$ cat src/rtl/coin_collector_if.sv
// Coin collector bus: coin touch inputs, frame/restart strobes, collection and sparkle status.
interface coin_collector_if #(
    parameter int unsigned NUM_COINS = 8
);
    localparam int unsigned IDX_W = (NUM_COINS > 1) ? $clog2(NUM_COINS) : 1;

    logic [NUM_COINS-1:0] touch;
    logic                 frame_tick;
    logic                 level_restart;

    logic [NUM_COINS-1:0] collected;
    logic [3:0]           coin_ones;
    logic [3:0]           coin_tens;
    logic                 collect_pulse;
    logic                 one_up;
    logic                 sparkle_active;
    logic [IDX_W-1:0]     sparkle_idx;
    logic [3:0]           sparkle_frame;

    // Game logic side: drives touches and strobes, observes collection state.
    modport master (
        output touch,
        output frame_tick,
        output level_restart,
        input  collected,
        input  coin_ones,
        input  coin_tens,
        input  collect_pulse,
        input  one_up,
        input  sparkle_active,
        input  sparkle_idx,
        input  sparkle_frame
    );

    // Collector side.
    modport slave (
        input  touch,
        input  frame_tick,
        input  level_restart,
        output collected,
        output coin_ones,
        output coin_tens,
        output collect_pulse,
        output one_up,
        output sparkle_active,
        output sparkle_idx,
        output sparkle_frame
    );
endinterface

$ cat src/rtl/coin_collector.sv
// Coin collector: latches coin touch edges, collects one coin every two cycles,
// keeps a two-digit BCD coin count and runs a per-coin sparkle animation.
module coin_collector #(
    parameter int unsigned NUM_COINS      = 8,
    parameter int unsigned SPARKLE_FRAMES = 12
) (
    input  logic            clk,
    input  logic            reset,
    coin_collector_if.slave bus
);
    localparam int unsigned IDX_W      = (NUM_COINS > 1) ? $clog2(NUM_COINS) : 1;
    localparam int unsigned DIGIT_W    = 4;
    localparam int unsigned FRAME_W    = 4;
    localparam logic [FRAME_W-1:0] LAST_FRAME = FRAME_W'(SPARKLE_FRAMES - 1);
    localparam logic [DIGIT_W-1:0] DIGIT_MAX  = DIGIT_W'(9);

    typedef enum logic [0:0] {
        S_IDLE    = 1'b0,
        S_COLLECT = 1'b1
    } state_e;

    state_e               state_q, state_d;
    logic [NUM_COINS-1:0] touch_prev_q, touch_prev_d;
    logic [NUM_COINS-1:0] pending_q, pending_d;
    logic [NUM_COINS-1:0] collected_q, collected_d;
    logic [IDX_W-1:0]     sel_q, sel_d;
    logic [DIGIT_W-1:0]   ones_q, ones_d;
    logic [DIGIT_W-1:0]   tens_q, tens_d;
    logic                 collect_pulse_q, collect_pulse_d;
    logic                 one_up_q, one_up_d;
    logic                 sparkle_active_q, sparkle_active_d;
    logic [IDX_W-1:0]     sparkle_idx_q, sparkle_idx_d;
    logic [FRAME_W-1:0]   sparkle_frame_q, sparkle_frame_d;

    logic [NUM_COINS-1:0] rise_c;
    logic [NUM_COINS-1:0] sel_mask_c;
    logic [IDX_W-1:0]     lowest_c;
    logic                 any_pending_c;
    logic                 collect_fire_c;

    // Rising-edge detect on uncollected coins; restart wipes the edge history.
    always_comb begin
        rise_c       = bus.touch & ~touch_prev_q & ~collected_q;
        touch_prev_d = bus.level_restart ? '0 : bus.touch;
    end

    // Lowest-index pending coin wins the next collect slot.
    always_comb begin
        logic found;
        found         = 1'b0;
        lowest_c      = '0;
        any_pending_c = |pending_q;
        for (int unsigned i = 0; i < NUM_COINS; i++) begin
            if (pending_q[i] && !found) begin
                lowest_c = IDX_W'(i);
                found    = 1'b1;
            end
        end
    end

    // Next-state logic: IDLE picks a coin, COLLECT retires it in one cycle.
    always_comb begin
        state_d        = state_q;
        sel_d          = sel_q;
        collect_fire_c = 1'b0;
        case (state_q)
            S_IDLE: begin
                if (any_pending_c) begin
                    state_d = S_COLLECT;
                    sel_d   = lowest_c;
                end
            end
            S_COLLECT: begin
                collect_fire_c = 1'b1;
                state_d        = S_IDLE;
            end
            default: begin
                state_d = S_IDLE;
            end
        endcase
        if (bus.level_restart) begin
            state_d = S_IDLE;
        end
    end

    // One-hot mask of the coin being retired this cycle.
    always_comb begin
        sel_mask_c = '0;
        for (int unsigned i = 0; i < NUM_COINS; i++) begin
            sel_mask_c[i] = collect_fire_c && (sel_q == IDX_W'(i));
        end
    end

    // Pending/collected bookkeeping; restart clears both even during a collect.
    always_comb begin
        pending_d   = (pending_q | rise_c) & ~sel_mask_c;
        collected_d = collected_q | sel_mask_c;
        if (bus.level_restart) begin
            pending_d   = '0;
            collected_d = '0;
        end
    end

    // BCD coin count with 99 -> 00 wrap raising one_up; restart never blocks it.
    always_comb begin
        ones_d          = ones_q;
        tens_d          = tens_q;
        one_up_d        = 1'b0;
        collect_pulse_d = collect_fire_c;
        if (collect_fire_c) begin
            if (ones_q == DIGIT_MAX) begin
                ones_d = '0;
                if (tens_q == DIGIT_MAX) begin
                    tens_d   = '0;
                    one_up_d = 1'b1;
                end else begin
                    tens_d = tens_q + DIGIT_W'(1);
                end
            end else begin
                ones_d = ones_q + DIGIT_W'(1);
            end
        end
    end

    // Sparkle animation: a new collect restarts it, frame ticks advance it.
    always_comb begin
        sparkle_active_d = sparkle_active_q;
        sparkle_idx_d    = sparkle_idx_q;
        sparkle_frame_d  = sparkle_frame_q;
        if (bus.level_restart) begin
            sparkle_active_d = 1'b0;
            sparkle_idx_d    = '0;
            sparkle_frame_d  = '0;
        end else if (collect_fire_c) begin
            sparkle_active_d = 1'b1;
            sparkle_idx_d    = sel_q;
            sparkle_frame_d  = '0;
        end else if (sparkle_active_q && bus.frame_tick) begin
            if (sparkle_frame_q == LAST_FRAME) begin
                sparkle_active_d = 1'b0;
                sparkle_frame_d  = '0;
            end else begin
                sparkle_frame_d = sparkle_frame_q + FRAME_W'(1);
            end
        end
    end

    // State and output registers with synchronous reset.
    always_ff @(posedge clk) begin
        if (reset) begin
            state_q          <= S_IDLE;
            touch_prev_q     <= '0;
            pending_q        <= '0;
            collected_q      <= '0;
            sel_q            <= '0;
            ones_q           <= '0;
            tens_q           <= '0;
            collect_pulse_q  <= 1'b0;
            one_up_q         <= 1'b0;
            sparkle_active_q <= 1'b0;
            sparkle_idx_q    <= '0;
            sparkle_frame_q  <= '0;
        end else begin
            state_q          <= state_d;
            touch_prev_q     <= touch_prev_d;
            pending_q        <= pending_d;
            collected_q      <= collected_d;
            sel_q            <= sel_d;
            ones_q           <= ones_d;
            tens_q           <= tens_d;
            collect_pulse_q  <= collect_pulse_d;
            one_up_q         <= one_up_d;
            sparkle_active_q <= sparkle_active_d;
            sparkle_idx_q    <= sparkle_idx_d;
            sparkle_frame_q  <= sparkle_frame_d;
        end
    end

    assign bus.collected      = collected_q;
    assign bus.coin_ones      = ones_q;
    assign bus.coin_tens      = tens_q;
    assign bus.collect_pulse  = collect_pulse_q;
    assign bus.one_up         = one_up_q;
    assign bus.sparkle_active = sparkle_active_q;
    assign bus.sparkle_idx    = sparkle_idx_q;
    assign bus.sparkle_frame  = sparkle_frame_q;

endmodule

$ cat src/flat_wrapper.sv
// flat-port wrapper written by rule: the top's interface ports become plain ports
module coin_collector_flat 
#(
    parameter int unsigned NUM_COINS      = 8,
    parameter int unsigned SPARKLE_FRAMES = 12
)
  (clk, reset, bus_touch, bus_frame_tick, bus_level_restart, bus_collected, bus_coin_ones, bus_coin_tens, bus_collect_pulse, bus_one_up, bus_sparkle_active, bus_sparkle_idx, bus_sparkle_frame);
  coin_collector_if #(.NUM_COINS(NUM_COINS)) bus_i ();
  input  logic clk;
  input  logic reset;
  input wire logic [$bits(bus_i.touch)-1:0] bus_touch;
  input wire logic [$bits(bus_i.frame_tick)-1:0] bus_frame_tick;
  input wire logic [$bits(bus_i.level_restart)-1:0] bus_level_restart;
  output wire logic [$bits(bus_i.collected)-1:0] bus_collected;
  output wire logic [$bits(bus_i.coin_ones)-1:0] bus_coin_ones;
  output wire logic [$bits(bus_i.coin_tens)-1:0] bus_coin_tens;
  output wire logic [$bits(bus_i.collect_pulse)-1:0] bus_collect_pulse;
  output wire logic [$bits(bus_i.one_up)-1:0] bus_one_up;
  output wire logic [$bits(bus_i.sparkle_active)-1:0] bus_sparkle_active;
  output wire logic [$bits(bus_i.sparkle_idx)-1:0] bus_sparkle_idx;
  output wire logic [$bits(bus_i.sparkle_frame)-1:0] bus_sparkle_frame;
  assign bus_i.touch = bus_touch;
  assign bus_i.frame_tick = bus_frame_tick;
  assign bus_i.level_restart = bus_level_restart;
  assign bus_collected = bus_i.collected;
  assign bus_coin_ones = bus_i.coin_ones;
  assign bus_coin_tens = bus_i.coin_tens;
  assign bus_collect_pulse = bus_i.collect_pulse;
  assign bus_one_up = bus_i.one_up;
  assign bus_sparkle_active = bus_i.sparkle_active;
  assign bus_sparkle_idx = bus_i.sparkle_idx;
  assign bus_sparkle_frame = bus_i.sparkle_frame;
  coin_collector #(.NUM_COINS(NUM_COINS), .SPARKLE_FRAMES(SPARKLE_FRAMES)) u_core (.clk(clk), .reset(reset), .bus(bus_i));
endmodule
$ cat config.mk
export PLATFORM = ihp-sg13g2
export DESIGN_NAME = coin_collector_flat
export DESIGN_NICKNAME = d
export VERILOG_FILES = /design/src/rtl/coin_collector_if.sv /design/src/rtl/coin_collector.sv /design/src/flat_wrapper.sv
export SDC_FILE = /design/constraint.sdc
export NUM_CORES = 1
export LEC_CHECK = 0
export BUFFER_PORTS_ARGS = -buffer_cell sg13g2_buf_2
export CAP_MARGIN = 0
export CORE_AREA = 20 20 105 150
export DETAILED_ROUTE_END_ITERATION = 8
export DIE_AREA = 0 0 125 170
export PLACE_DENSITY_LB_ADDON = 0.15
export SKIP_CTS_REPAIR_TIMING = 1
export SYNTH_ARGS = -nofsm -noshare
export SYNTH_HDL_FRONTEND = slang
export SYNTH_SLANG_ARGS = --single-unit
$ cat constraint.sdc
create_clock -name clk -period 1.1 [get_ports clk]
set_clock_uncertainty 0.05 [all_clocks]
set_input_delay 0.055 -clock clk [delete_from_list [all_inputs] [get_ports clk]]
set_output_delay 0.055 -clock clk [all_outputs]
set_load 0.01 [all_outputs]
$ cat ihp-sg13g2_excerpts/config.mk
# Some lines of ihp-sg13g2/config.mk
# A value set with ?= is a default, which the design's own settings replace.
export DONT_USE_CELLS += \
sg13g2_lgcp_1 \
sg13g2_sighold \
sg13g2_slgcp_1 \
sg13g2_dfrbp_2
export CORE_MARGIN ?= 17.5
export PLACE_DENSITY ?= 0.65
export MIN_ROUTING_LAYER    ?= Metal2
export MAX_ROUTING_LAYER    ?= Metal5
$ cat ihp-sg13g2_excerpts/tech.lef
# Some lines of ihp-sg13g2/lef/sg13g2_tech.lef
LAYER Metal2
  TYPE ROUTING ;
  DIRECTION VERTICAL ;
  PITCH 0.48 ;
  WIDTH 0.20 ;
END Metal2
LAYER Metal3
  TYPE ROUTING ;
  DIRECTION HORIZONTAL ;
  PITCH 0.42 ;
  WIDTH 0.20 ;
END Metal3
LAYER Metal4
  TYPE ROUTING ;
  DIRECTION VERTICAL ;
  PITCH 0.48 ;
  WIDTH 0.20 ;
END Metal4
LAYER Metal5
  TYPE ROUTING ;
  DIRECTION HORIZONTAL ;
  PITCH 0.42 ;
  WIDTH 0.20 ;
END Metal5
# Some lines of ihp-sg13g2/lef/sg13g2_stdcell.lef
SITE CoreSite
  CLASS CORE ;
  SIZE 0.48 BY 3.78 ;
END CoreSite
$ cat ihp-sg13g2_excerpts/setRC.tcl
# Some lines of ihp-sg13g2/setRC.tcl
# Resistance in kohm and capacitance in pF, per um of wire. Final timing uses extracted values instead.
set_layer_rc -layer Metal2 -resistance 2.53519E-03 -capacitance 1.69121E-04
set_layer_rc -layer Metal3 -resistance 1.54329E-03 -capacitance 1.82832E-04
set_layer_rc -layer Metal4 -resistance 6.31424E-04 -capacitance 1.66454E-04
set_layer_rc -layer Metal5 -resistance 6.84051E-04 -capacitance 8.57431E-05
set_wire_rc -signal -resistance 2.07259E-03 -capacitance 1.73072E-04
set_wire_rc -clock -resistance 2.48603E-03 -capacitance 1.44812E-04
$ cat ihp-sg13g2_excerpts/cells.lib
/* An excerpt, not the whole library; the values are those that the flow read. Cells: for some kinds
   of gate, the type with the most total area after synthesis (run 1). It also covers part of the
   worst setup path after synthesis (run 1). Some of that path's arcs have their delay table, with
   only the index points near the path's slews and loads. Where several tables fit an arc's edges,
   the slowest sets its delay; tables that set no delay on this path are left out. The other tables
   are samples, cut to their first index points. Everything else is left out. */
/* ihp-sg13g2/lib/sg13g2_stdcell_typ_1p20V_25C.lib */
library (sg13g2_stdcell_typ_1p20V_25C) {
  delay_model : table_lookup;
  capacitive_load_unit (1,pf);
  leakage_power_unit : "1pW";
  time_unit : "1ns";
  voltage_unit : "1V";
  input_threshold_pct_fall : 50;
  input_threshold_pct_rise : 50;
  nom_temperature : 25;
  nom_voltage : 1.2;
  output_threshold_pct_fall : 50;
  output_threshold_pct_rise : 50;
  slew_lower_threshold_pct_fall : 20;
  slew_lower_threshold_pct_rise : 20;
  slew_upper_threshold_pct_fall : 80;
  slew_upper_threshold_pct_rise : 80;
  operating_conditions (sg13g2_stdcell_typ_1p20V_25C) {
    process : 1;
    temperature : 25;
    voltage : 1.2;
  }
  power_lut_template (POWER_7x7ds1) {
    variable_1 : input_transition_time;
    variable_2 : total_output_net_capacitance;
  }
  lu_table_template (TIMING_DELAY_7x7ds1) {
    variable_1 : input_net_transition;
    variable_2 : total_output_net_capacitance;
  }
  power_lut_template (passive_POWER_7x1ds1) {
    variable_1 : input_transition_time;
  }
  cell (sg13g2_a21oi_1) {
    area : 9.072;
    cell_leakage_power : 114.477;
    pin (Y) {
      direction : "output";
      function : "!((A1*A2)+B1)";
    }
    pin (A1) {
      direction : "input";
      capacitance : 0.00301392;
    }
    pin (A2) {
      direction : "input";
      capacitance : 0.00304949;
    }
    pin (B1) {
      direction : "input";
      capacitance : 0.00287829;
    }
  }
  cell (sg13g2_a21oi_2) {
    area : 14.5152;
    pin (Y) {
      direction : "output";
      function : "!((A1*A2)+B1)";
      timing () {
        related_pin : "A2";
        timing_sense : negative_unate;
        timing_type : combinational;
        cell_fall (TIMING_DELAY_7x7ds1) {
          index_1 ("0.0186, 0.0966, 0.174");
          index_2 ("0.001, 0.0468");
          values ( \
            "0.0407251, 0.137925", \
            "0.0687005, 0.175312", \
            "0.0866366, 0.20758" \
          );
        }
      }
    }
    pin (A1) {
      direction : "input";
      capacitance : 0.00581304;
    }
    pin (A2) {
      direction : "input";
      capacitance : 0.00608028;
    }
    pin (B1) {
      direction : "input";
      capacitance : 0.00564011;
    }
  }
  cell (sg13g2_and2_1) {
    area : 9.072;
    cell_leakage_power : 137.61;
    pin (X) {
      direction : "output";
      function : "(A*B)";
    }
    pin (A) {
      direction : "input";
      capacitance : 0.00254256;
    }
    pin (B) {
      direction : "input";
      capacitance : 0.00253612;
    }
  }
  cell (sg13g2_dfrbpq_1) {
    area : 48.9888;
    cell_leakage_power : 510.516;
    pin (Q) {
      direction : "output";
      function : "IQ";
      timing () {
        related_pin : "CLK";
        timing_sense : non_unate;
        timing_type : rising_edge;
        cell_rise (TIMING_DELAY_7x7ds1) {
          index_1 ("0.0186, 0.0966, 0.174");
          index_2 ("0.001, 0.0234");
          values ( \
            "0.156312, 0.221556", \
            "0.193883, 0.259702", \
            "0.219552, 0.28525" \
          );
        }
      }
    }
    pin (CLK) {
      direction : "input";
      capacitance : 0.00276968;
      internal_power () {
        rise_power (passive_POWER_7x1ds1) {
          index_1 ("0.0186, 0.0966");
          values ( \
            "0.0110468, 0.0106605" \
          );
        }
      }
    }
    pin (D) {
      direction : "input";
      capacitance : 0.00141962;
    }
    pin (RESET_B) {
      direction : "input";
      capacitance : 0.00508666;
    }
    ff (IQ,IQN) {
      clear : "RESET_B'";
      clocked_on : "CLK";
      next_state : "D";
    }
  }
  cell (sg13g2_mux2_1) {
    area : 18.144;
    pin (X) {
      direction : "output";
      function : "(!S*A0)+(S*A1)";
      timing () {
        related_pin : "S";
        timing_sense : negative_unate;
        timing_type : combinational;
        when : "(A0 * !A1)";
        cell_rise (TIMING_DELAY_7x7ds1) {
          index_1 ("0.0966, 0.174, 0.3294");
          index_2 ("0.001, 0.0234");
          values ( \
            "0.148863, 0.218209", \
            "0.169573, 0.238893", \
            "0.198968, 0.268352" \
          );
        }
      }
    }
    pin (A0) {
      direction : "input";
      capacitance : 0.00278055;
    }
    pin (A1) {
      direction : "input";
      capacitance : 0.00288461;
    }
    pin (S) {
      direction : "input";
      capacitance : 0.00505031;
    }
  }
  cell (sg13g2_nand2_1) {
    area : 7.2576;
    cell_leakage_power : 81.2456;
    pin (Y) {
      direction : "output";
      function : "!(A*B)";
    }
    pin (A) {
      direction : "input";
      capacitance : 0.00288593;
    }
    pin (B) {
      direction : "input";
      capacitance : 0.00297812;
    }
  }
  cell (sg13g2_nand3_1) {
    area : 9.072;
    pin (Y) {
      direction : "output";
      function : "!(A*B*C)";
      timing () {
        related_pin : "B";
        timing_sense : negative_unate;
        timing_type : combinational;
        cell_fall (TIMING_DELAY_7x7ds1) {
          index_1 ("0.0186, 0.0966, 0.174");
          index_2 ("0.001, 0.0234");
          values ( \
            "0.0533148, 0.188643", \
            "0.0793009, 0.223065", \
            "0.0964369, 0.254611" \
          );
        }
      }
    }
    pin (A) {
      direction : "input";
      capacitance : 0.00287977;
    }
    pin (B) {
      direction : "input";
      capacitance : 0.00300949;
    }
    pin (C) {
      direction : "input";
      capacitance : 0.00297917;
    }
  }
  cell (sg13g2_nor2_1) {
    area : 7.2576;
    cell_leakage_power : 82.9235;
    pin (Y) {
      direction : "output";
      function : "!(A+B)";
      internal_power () {
        related_pin : "B";
        rise_power (POWER_7x7ds1) {
          index_1 ("0.0186, 0.0966");
          index_2 ("0.001, 0.0234");
          values ( \
            "0.00214703, 0.00254861", \
            "0.00206685, 0.00230515" \
          );
        }
      }
    }
    pin (A) {
      direction : "input";
      capacitance : 0.00304068;
    }
    pin (B) {
      direction : "input";
      capacitance : 0.00291906;
    }
  }
  cell (sg13g2_nor2b_2) {
    area : 12.7008;
    pin (Y) {
      direction : "output";
      function : "!(A+!B_N)";
      timing () {
        related_pin : "B_N";
        timing_sense : positive_unate;
        timing_type : combinational;
        cell_rise (TIMING_DELAY_7x7ds1) {
          index_1 ("0.0966, 0.174, 0.3294");
          index_2 ("0.001, 0.0468, 0.078");
          values ( \
            "0.116584, 0.252127, 0.34221", \
            "0.14183, 0.278166, 0.368214", \
            "0.178896, 0.316831, 0.406917" \
          );
        }
      }
    }
    pin (A) {
      direction : "input";
      capacitance : 0.00567165;
    }
    pin (B_N) {
      direction : "input";
      capacitance : 0.00268047;
    }
  }
}
== After elaboration in Yosys (flattened, before gate mapping) ==
Cells that the tools add are included.
Widths: inputs -> output; s select.
Storage, ports and cells
  register bits: 46
  input bits: 12
  output and inout port bits: 26
  logic and storage cells: 93
Cells by class
  add/sub/neg operators: 3
  equal/unequal tests: 10
  multiplexer cells: 24
  bitwise logic cells: 11
  reduce and logical (&&, ||, !) cells: 33
Operator list (count)
  $and 8x8->8: 3
  $not 8->8: 3
  $logic_and 1x1->1: 16
  $or 8x8->8: 2
  $mux 1: 14
  $add 4x1->4 const B: 3
  $eq 3x3->1 const B: 4
  $eq 4x4->1 const B: 3
  $mux 3: 4
  $mux 4: 3
  $reduce_or 8->1: 1
  $logic_not 1->1: 7
  $eq 3x2->1 const B: 2
  $reduce_and 2->1: 3
  $reduce_or 3->1: 2
  $mux 2: 2
  $reduce_bool 2->1: 2
  $eq 3x1->1 const B: 1
  $logic_not 3->1: 1
  $not 1->1: 3
  $pmux 1 s2: 1
  $reduce_or 2->1: 1

== Longest topological paths before layout ==
Gate-level depths: netlist (run 1).
  depth after elaboration: 22
  gate-level depth with buffers: 5
  gate-level depth less buffers: 4

== Least setup slack after synthesis (run 1) ==
Ideal clock, no wire load.
  path kind: register to register
  start: register u_core.ones_q[3], in the netlist u_core.bus.coin_ones[3]
  end: register u_core.tens_q[3], in the netlist u_core.bus.coin_tens[3]
  library setup time: 126 ps
  arrival: 735 ps
  slack: 189 ps
  stages on the path, launching flop included: 5
  clock period less this slack: 911 ps
  cell sequence: dfrbpq_1 -> nor2b_2 -> nand3_1 -> mux2_1 -> a21oi_2
Between the ends
  longest elaborated chain between the ends: 2
Ends and longest elaborated chain
  start, declared: line coin_collector.sv:27  | logic [DIGIT_W-1:0] ones_q, ones_d;
  start signal, assigned: line coin_collector.sv:169  | ones_q <= ones_d;
  $eq 4x4->1: line coin_collector.sv:111  | if (ones_q == DIGIT_MAX) begin
  $reduce_and 2->1 (no line)
  end signal, assigned: line coin_collector.sv:170  | tens_q <= tens_d;
  end, declared: line coin_collector.sv:28  | logic [DIGIT_W-1:0] tens_q, tens_d;
No other way between the ends.
A chain may end at the register's enable or synchronous reset.

== Worst setup path in the final report (run 1) ==
Same ends and word-level chain as after synthesis.

== Use of the excerpt's cells after synthesis (run 1) ==
Instances and area
  dfrbpq_1: count 46, total area 2253.5 um^2
  nor2_1: count 43, total area 312.1 um^2
  a21oi_1: count 23, total area 208.7 um^2
  nand2_1: count 15, total area 108.9 um^2
  and2_1: count 11, total area 99.8 um^2
  nand3_1: count 4, total area 36.3 um^2
  nor2b_2: count 2, total area 25.4 um^2
  mux2_1: count 1, total area 18.1 um^2
  a21oi_2: count 1, total area 14.5 um^2
  other types (19): count 63, total area 611.4 um^2
  total: count 209, total area 3688.6 um^2

== Cell delays on the worst setup path before layout (run 1) ==
Ideal clock, no wire load.
Launch
  path kind: register to register
  launch clock arrival: 0.0000 ns
Arc by arc
  dfrbpq_1: timing arc CLK->Q, edge in and out rise->rise, input transition 0.0000 ns, load capacitance 0.0220 pF, cell delay 0.2083 ns
  nor2b_2: timing arc B_N->Y, edge in and out rise->rise, input transition 0.0976 ns, load capacitance 0.0127 pF, cell delay 0.1516 ns
  nand3_1: timing arc B->Y, edge in and out rise->fall, input transition 0.0783 ns, load capacitance 0.0130 pF, cell delay 0.1493 ns
  mux2_1: timing arc S->X, edge in and out fall->rise, input transition 0.1331 ns, load capacitance 0.0062 pF, cell delay 0.1746 ns
  a21oi_2: timing arc A2->Y, edge in and out rise->fall, input transition 0.0451 ns, load capacitance 0.0014 pF, cell delay 0.0512 ns
End of the path
  arrival: 0.7350 ns
  data required time: 0.9239 ns
  slack: 0.1889 ns

==> results of run 1 <==
==> path summary, 6_finish.rpt <==
path | endpoint | depth (start not counted)
worst max-delay path | u_core.bus.coin_tens[3] | 4
worst min-delay path | u_core.bus.sparkle_frame[0] | 4
worst max register to register | u_core.bus.coin_tens[3] | 4
worst min register to register | u_core.bus.collected[3] | 2
==> kinds of logic after synthesis <==
kind of cell	Yosys count	synth area share, %
buffers and inverters	15	2.51
flip-flops	46	61.1
other	1	0.197
AND/OR/NAND/NOR	106	24.6
XOR/XNOR	6	2.36
AO/OA/AOI/OAI	34	8.71
multiplexers	1	0.492
==> flip-flops by register name (all words and copies together) (netlist names), 3 cells and up <==
signal / cells
u_core.bus.coin_ones: 4
u_core.bus.coin_tens: 4
u_core.bus.collected: 8
u_core.bus.sparkle_frame: 4
u_core.bus.sparkle_idx: 3
u_core.pending_q: 8
u_core.sel_q: 3
u_core.touch_prev_q: 8
==> cells in the mapped netlist (2+ instances only) <==
cell type / instances / share of area, %
nand4_1: 2 / 0.59
nor3_1: 12 / 3.0
nand2_1: 15 / 3.0
or2_1: 4 / 0.98
nor4_2: 2 / 1.2
xnor2_1: 3 / 1.2
nand3_1: 4 / 0.98
nor2b_1: 2 / 0.49
o21ai_1: 8 / 2.0
nor2_1: 43 / 8.5
a21oi_1: 23 / 5.7
dfrbpq_1: 46 / 61
inv_1: 10 / 1.5
and2_1: 11 / 2.7
nor2b_2: 2 / 0.69
buf_1: 4 / 0.79
nand2b_1: 4 / 0.98
xor2_1: 3 / 1.2
nor4_1: 2 / 0.59
==> power by group through the flow <==
stage	clock network, mW	registers, mW	logic (mW)
after floorplan	0	2.37	0.112
after global placement	0	2.38	0.167
after detailed placement	0	2.38	0.168
after CTS	0.692	2.35	0.169
after global routing	0.756	2.35	0.215
final	0.665	2.35	0.186
==> critical path, delay by kind of cell (launching register included) <==
kind	cells	cell delay, ps
muxes	1	180
DFF	1	220
AOI/OAI and AO/OA	1	60
and+or+nand+nor	2	350
==> routing by layer <==
| layer | track usage, % | vias up |
|---|---|---|
| Metal1 | - | 899 |
| Metal2 | 12.3 | 593 |
| Metal3 | 6.29 | 6 |
| Metal4 | 0 | 0 |
| Metal5 | 0 | - |
==> through the flow <==
step           worst slack, ps  power (mW)  instance area [sq um]  utilization, %  hold WS (ps)
2_1_floorplan              189        2.48                   4020               -          63.7
3_3_place_gp               163        2.55                   4370            41.5           163
3_5_place_dp               134        2.55                   4370            41.5           165
4_1_cts                    121        3.21                   4510            42.8         -86.0
5_1_grt                   17.5        3.32                   4660            44.2          7.38
6_report                   122        3.20                   4660            44.2          18.0
==> area by class of cell <==
| class | count | share of cell area (%) |
|---|---|---|
| inverters | 10 | 1.17 |
| multi-input cells | 147 | 28.7 |
| clock buffers | 9 | 2.80 |
| tie cells | 46 | 7.17 |
| clock inverters | 2 | 0.234 |
| flip-flops and latches | 46 | 48.4 |
| repair buffers | 54 | 11.6 |
==> run metrics, run 1 <==
CP Launch Type flip-flop; synth unique cells 28; RSZ-0062 raised after global routing false; Slowest cell on crit path dfrbpq_1; sequential fraction of the synthesis area 61.1%; Metal4 wire length 32 um; DRC 0; io pins 38; slew margin rel. 90.6%; Clock Latency Late Sink 230 ps; hpwl dp 4.93 mm; initial antenna violation count 0; Reg-to-Reg Start u_core.bus.coin_ones[3]; top_reg_cell synth dfrbpq_1; Int Pwr 2.71 mW; Clk pwr share 20.8%; Metal3 wire len 2.46 mm; dpl cells 294; Final ANT Viol Nets 0; PortBufs 37; TNS Setup 0 ps; crit path capture type flip-flop; fill count 659; H-tree depth 3; Syn Area/Cell 17.6 sq um; initial core utilization 35.0%; PD cells 687 nW/um^2; clk root buf buf_4; DR top layer Metal4; min-delay src bus_frame_tick; wire per inst 20.1 um; Placer Congestion 0.491; Worst Path Required 1160 ps; crit path launch u_core.bus.coin_ones[3]; Sw Share 15.4%; most frequent cells in the layout dfrbpq_1, tiehi, nor2_1, buf_2, a21oi_1; Multi-input gate area 1340 sq um; # clock sinks 46; r2r setup slk 120 ps; crit path kind flip-flop to flip-flop; fin crit share 89.0%; Final Hold Viols 0; Max Clock Freq 1.02 GHz; Core Region 10,500 sq um; Tmin final 978 ps; peak supply drop 0.00291 V; total CTS buffers 9; yosys warns 1; Max Buffers Root-to-Sink 2; Mapped Cells 209; ANT cells 0; vias per cell 4.77; worst min-delay path class input pin to flip-flop; final setup fails 0; CTS clk-pin slew, worst paths 50 ps; #FFs+latches synth 46; drt first pass iters 4; CP max FO 5; P&R area growth vs syn 26.3%; Die Wd 125 um; final non-filler cell total 314; GRT Total Usage 4.45%; row cnt 33; CP cell instances nor2b_2 -> nand3_1 -> mux2_1 -> a21oi_2; outcome completed; CP max stage delay 220 ps; Slew Limit Fails 0; max-fanout violation count 0; Comb pwr share 5.8%; vias 1,498; first-pass GRT wire length 10.2 mm; max_cap viols 0; sw power 0.493 mW; final wirelength 6.31 mm; Tapcells 0; die area 21,300 sq um; Slew @ Worst Pin 236 ps; initial drt markers 52; sequential power share 73.4%; grt ovf 0; Netlist Area Pre-Place 3690 sq um; vias in the first global route 1,660; CTS tree done; CP arrival 1040 ps; Metal2 WL 3.82 mm; Die Span Y 170 um; Seq. cell area 2250 sq um; largest net degree at the start of global routing 9; Final nets 326; share of cells above drive strength 1 16.6%; Pleak 383 nW
(Power assumes the default switching activity.)
==> run 2, diff against run 1 <==
--- a/config.mk
+++ b/config.mk
@@ -5,11 +5,13 @@
 export SDC_FILE = /design/constraint.sdc
 export NUM_CORES = 1
 export LEC_CHECK = 0
+export ABC_AREA = 1
 export BUFFER_PORTS_ARGS = -buffer_cell sg13g2_buf_2
 export CAP_MARGIN = 0
-export CORE_AREA = 20 20 105 150
+export CORE_AREA = 20 20 105 149
+export CTS_CLUSTER_SIZE = 4
 export DETAILED_ROUTE_END_ITERATION = 8
-export DIE_AREA = 0 0 125 170
+export DIE_AREA = 0 0 125 169
 export PLACE_DENSITY_LB_ADDON = 0.15
 export SKIP_CTS_REPAIR_TIMING = 1
 export SYNTH_ARGS = -nofsm -noshare
==> constraint.sdc (replaced) <==
create_clock -name clk -period 1.1 [get_ports clk]
set_clock_uncertainty 0.05 [all_clocks]
set_input_delay 0.055 -clock clk [delete_from_list [all_inputs] [get_ports clk]]
set_output_delay 0.055 -clock clk [all_outputs]
set_load 0.1 [all_outputs]
==> run metrics, run 2 <==
Commonest cells post-synth nor2_1, dfrbpq_1, nand2_1, inv_1, nor3_1; Tapcells 0 (unchanged); Final ANT Viol Nets 0 (unchanged); wire per inst 18.7 um (-7.0%); Final nets 340 (+4.3%); grt ovf 0 (unchanged); CP max FO 2 (-3); max_cap viols 0 (unchanged); worst hold path depth 4 (unchanged); DRC 0 (unchanged); yosys warns 1 (unchanged); max-fanout violation count 0 (unchanged); row cnt 33 (unchanged); sequential fraction of the synthesis area 61.9% (+0.76 points); simple-gate share of the synthesized area 26.2% (+1.6 points); Placer Congestion 0.497 (+1.2%); dominant cell type by area after synthesis dfrbpq_1; GRT Total Usage 4.27% (-0.18 points); Area contributors post-synth dfrbpq_1, nor2_1, nor3_1; io pins 38 (unchanged); Final Hold Slack 71.2 ps (+53.2 ps); share of cells above drive strength 1 17.1% (+0.56 points); Worst Path Required 1160 ps (about the same); total chip power 3.33 mW (+4.1%); Metal4 wire length 30 um (-6.3%); die area 21,100 sq um (-0.59%); final non-filler cell total 333 (+6.1%); Pleak 378 nW (-1.1%); worst path bufs/invs 3 (+3); first-pass GRT wire length 9.67 mm (-5.6%); synth unique cells 20 (-29%); Max Buffers Root-to-Sink 2 (unchanged); CP cell instances dlygate4sd3_1 -> buf_2 -> nor2_1 -> dlygate4sd3_1 -> o21ai_1 -> a21oi_1; largest net degree at the start of global routing 9 (unchanged); Final Hold Viols 0 (unchanged); CP arrival 1110 ps (+70 ps); delay-heaviest family, CP buffers and inverters; TNS Setup 0 ps (unchanged); Metal2 WL 3.70 mm (-3.4%); initial antenna violation count 0 (unchanged); Placement Setup Slack 137 ps (+2.93 ps); Synth top area share 61.9% (+0.76 points); Mapped Cells 219 (+4.8%); Slew @ Worst Pin 230 ps (-5.75 ps); dpl cells 305 (+3.7%); # clock sinks 46 (unchanged); RSZ-0062 raised after global routing false; worst min-delay path class input pin to flip-flop; PD cells 708 nW/um^2 (+3.0%); Die Span Y 169 um (-0.59%); fill count 673 (+2.1%); xor and xnor area share after synthesis 0.398% (-2.0 points); Netlist Area Pre-Place 3640 sq um (-1.2%); CTS clk-pin slew, worst paths 50 ps (about the same); P&R area growth vs syn 29.2%; drt first pass iters 4 (unchanged); Area after DPL 4330 sq um (-0.87%); outcome completed; top-count cell post-synth nor2_1; post-synthesis mux area share 0% (-0.49 points); Slowest cell on crit path dlygate4sd3_1; largest family of logic cells by synthesized area simple AND/OR/NAND/NOR gates; top_reg_cell synth dfrbpq_1; Slew Limit Fails 0 (unchanged); final core occ 44.7% (+0.45 points); Core Region 10,500 sq um (unchanged); crit path kind input pin to flip-flop; hpwl dp 4.94 mm (+0.19%); peak supply drop 0.0280 V (+860%); final setup fails 0 (unchanged); CP max stage delay 410 ps (+190 ps); Crit path depth 6 (+2); Tmin final 1050 ps (+68.5 ps); vias 1,568 (+4.7%); PortBufs 37 (unchanged); cell mode on critical path dlygate4sd3_1; most common cell after layout, fill and taps aside nor2_1; #FFs+latches synth 46 (unchanged); Syn Area/Cell 16.6 sq um (-5.7%); H-tree depth 3 (unchanged); Clock Latency Late Sink 240 ps (about the same); R2R depth 5 (+1); CP Launch Type input pin; initial drt markers 26 (-50%); slew margin rel. 90.8% (+0.23 points); crit path capture type flip-flop; Compound-Gate Fraction of Synth Area 6.47% (-2.2 points); vias in the first global route 1,595 (-3.9%); clk root buf buf_4; CTS tree done; Max Clock Freq 0.955 GHz (-6.5%); total CTS buffers 9 (unchanged); Die Wd 125 um (unchanged); vias per cell 4.71 (-1.3%); Metal3 wire len 2.50 mm (+1.8%); final wirelength 6.23 mm (-1.4%); most frequent cells in the layout nor2_1, tiehi, dfrbpq_1, buf_2, nand2_1; Setup WS post-layout 53.0 ps (-68.5 ps); fin crit share 95.2% (+6.2 points); cell area after layout 4710 sq um (+1.0%); initial core utilization 34.6% (-0.43 points); ANT cells 0 (unchanged)
-- run 2: cell types whose count changed after synthesis, sizes merged, moves of 3 or more --
cell    before  now
xnor2        3    0
nor2        43   48
a21oi       24   20
nand2b       5    2
or2          4    0
nor3        12   22
nand2       15   27
inv         10   23
nor2b        4   10
and2        11    0
-- run 2: cells by family (layout without fill, tap and decap cells) --
group                  count (synthesis)  after routing
AO/OA/AOI/OAI                         26             26
XOR/XNOR                               1              1
buffers and inverters                 27             96
flip-flops                            46             46
other                                  1             46
AND/OR/NAND/NOR                      118            118
-- run 2: worst min-delay path, delay by kind of cell --
family | cells | cell delay (ps)
AO/OA/AOI/OAI | 1 | 30
buffers and inverters | 2 | 170
AND/OR/NAND/NOR | 1 | 70
-- run 2: worst paths after layout --
check / start / to / slack [ps]
worst min-delay path: reset / u_core.bus.coin_tens[2] / 70
worst max-delay path: bus_level_restart / u_core.bus.sparkle_idx[1] / 50
worst min register to register: u_core.pending_q[7] / u_core.pending_q[7] / 240
worst max register to register: u_core.state_q / u_core.bus.coin_tens[3] / 160
-- run 2: area by class of cell --
| class | count | area, sq um | area share, % |
|---|---|---|---|
| inverter | 23 | 127 | 2.70 |
| clock inverter | 2 | 10.9 | 0.231 |
| tie | 46 | 334 | 7.09 |
| timing repair buffer | 57 | 597 | 12.7 |
| multi-input combinational | 145 | 1210 | 25.6 |
| sequential | 46 | 2260 | 48.1 |
| clock buffer | 14 | 167 | 3.55 |
-- run 2: power breakdown --
part           internal (mW)  switching [mW]
Combinational         0.0898           0.157
Sequential              2.33          0.0269
Clock                  0.357           0.377
Total                   2.77           0.561
-- run 2: routing by layer --
layer	track usage (%)	vias up	share of wire (%)
Metal1	-	926	-
Metal2	11.4	635	59
Metal3	6.32	7	40
Metal4	0	0	0.48
Metal5	0	-	0
==> run 3, diff against run 2 <==
--- a/config.mk
+++ b/config.mk
@@ -9,6 +9,7 @@
 export BUFFER_PORTS_ARGS = -buffer_cell sg13g2_buf_2
 export CAP_MARGIN = 0
 export CORE_AREA = 20 20 105 149
+export CTS_BUF_LIST = sg13g2_buf_8
 export CTS_CLUSTER_SIZE = 4
 export DETAILED_ROUTE_END_ITERATION = 8
 export DIE_AREA = 0 0 125 169
==> run metrics, run 3 (synthesis results as in run 2) <==
sw power 0.617 mW (+10%); row cnt 33 (unchanged); initial drt markers 35 (+35%); most common cell after layout, fill and taps aside nor2_1; share of cells above drive strength 1 17.3% (+0.16 points); final wirelength 6.20 mm (-0.43%); Tmin final 940 ps (-107 ps); Metal4 wire length 33 um (+10%); CTS clk-pin slew, worst paths 30 ps (-20 ps); P&R area growth vs syn 29.8%; H-tree depth 3 (unchanged); Clock Latency Late Sink 180 ps (-60 ps); crit path capture type flip-flop; Placer Congestion 0.497 (unchanged); sequential power share 64.6% (-6.0 points); Pleak 381 nW (+0.57%); Metal3 wire len 2.50 mm (+0.16%); Slew @ Worst Pin 233 ps (+2.79 ps); crit path kind flip-flop to flip-flop; RSZ-0062 raised after global routing false; Worst Path Required 1110 ps (-50 ps); CP Launch Type flip-flop; Max Clock Freq 1.06 GHz (+11%); io pins 38 (unchanged); clk root buf buf_8; peak supply drop 0.00684 V (-76%); Slowest cell on crit path nor3_2; first-pass GRT wire length 9.79 mm (+1.3%); Metal2 WL 3.66 mm (-0.92%); slew margin rel. 90.7% (-0.11 points); PortBufs 37 (unchanged); drt first pass iters 3 (-1); Int Pwr 3.04 mW (+9.6%); outcome completed; max-fanout violation count 0 (unchanged); CP arrival 950 ps (-160 ps); PD cells 773 nW/um^2 (+9.1%); Die Wd 125 um (unchanged); total CTS buffers 9 (unchanged); most frequent cells in the layout nor2_1, tiehi, dfrbpq_1, buf_2, inv_1; CTS tree done; Final nets 337 (-0.88%); final setup fails 0 (unchanged); r2r setup slk 160 ps (about the same); vias per cell 4.76 (+1.2%); ANT cells 0 (unchanged); worst min-delay path class input pin to flip-flop; DRC 0 (unchanged); grt ovf 0 (unchanged); final non-filler cell total 330 (-0.90%); die area 21,100 sq um (unchanged); # clock sinks 46 (unchanged); largest net degree at the start of global routing 9 (unchanged); fin crit share 85.4% (-9.7 points); vias 1,572 (+0.26%); Slew Limit Fails 0 (unchanged); CP max FO 6 (+4); Clk pwr share 28.8% (+6.8 points); initial core utilization 34.6% (unchanged); Tapcells 0 (unchanged); Core Region 10,500 sq um (unchanged); Die Span Y 169 um (unchanged); CP max stage delay 220 ps (-190 ps); final core occ 44.9% (+0.22 points); cell mode on critical path nand2_1; fill count 664 (-1.3%); Sw Share 16.9% (+0.041 points); initial antenna violation count 0 (unchanged); Max Buffers Root-to-Sink 2 (unchanged); Comb pwr share 6.6% (-0.8 points); CP cell instances nand2_2 -> nor3_2 -> nand2_1 -> nand2_1 -> nand2_1 -> nor2_1; GRT Total Usage 4.36% (+0.091 points); vias in the first global route 1,591 (-0.25%); Final ANT Viol Nets 0 (unchanged); hpwl dp 4.94 mm (unchanged); Final Hold Viols 0 (unchanged); wire per inst 18.8 um (+0.47%); max_cap viols 0 (unchanged); total chip power 3.66 mW (+9.7%); dpl cells 305 (unchanged)
==> run 3: cell count changes in the layout (fill, tap and decap cells not counted) <==
cell / before / now
buf_1: 12 / 7
buf_8: 0 / 9
inv_1: 24 / 29
dlygate4sd3_1: 12 / 9
buf_4: 10 / 1
==> run 3: cell type report <==
class | instances | area [sq um] | area share, %
Sequential cell | 46 | 2260 | 47.9
Multi-Input combinational cell | 145 | 1210 | 25.5
Timing Repair Buffer | 54 | 548 | 11.6
Tie cell | 46 | 334 | 7.06
Clock buffer | 9 | 212 | 4.49
Inverter | 23 | 127 | 2.69
Clock inverter | 7 | 38.1 | 0.806
==> run 3: per-layer routing <==
layer | vias up | GRT usage [%] | share of wire (%)
Metal5 | - | 0 | 0
Metal1 | 921 | - | -
Metal2 | 644 | 11.9 | 59
Metal4 | 0 | 0 | 0.53
Metal3 | 7 | 6.29 | 40
==> run 3: power groups by stage <==
stage	Clock [mW]	Combinational (mW)	Sequential (mW)
6_report	1.05	0.240	2.36
5_1_grt	1.17	0.269	2.36
4_1_cts	1.10	0.223	2.36
3_5_place_dp	0	0.222	2.38
3_3_place_gp	0	0.221	2.38
2_1_floorplan	0	0.126	2.42
==> run 3: stage by stage <==
stage          instance area [sq um]  setup TNS [ps]  hold slack (ps)  setup slack (ps)
2_1_floorplan                   3980           -27.9             60.9             -27.9
3_3_place_gp                    4330               0              166               125
3_5_place_dp                    4330               0              167               137
4_1_cts                         4580               0            -25.3               165
5_1_grt                         4730               0             3.51              58.6
6_report                        4730               0             18.4               160
==> run 3: path summary, 6_finish.rpt <==
| path | startpoint | endpoint | cells after the start |
|---|---|---|---|
| setup / recovery | u_core.state_q | u_core.bus.coin_tens[1] | 6 |
| hold / removal | reset | u_core.bus.coin_ones[0] | 2 |
| setup reg to reg | u_core.state_q | u_core.bus.coin_tens[1] | 6 |
| hold reg to reg | u_core.pending_q[7] | u_core.pending_q[7] | 2 |
==> run 3: critical path: cells and delay by family, from the launching register on <==
family | cells | cell delay (ps)
and+or+nand+nor | 6 | 560
DFF | 1 | 210
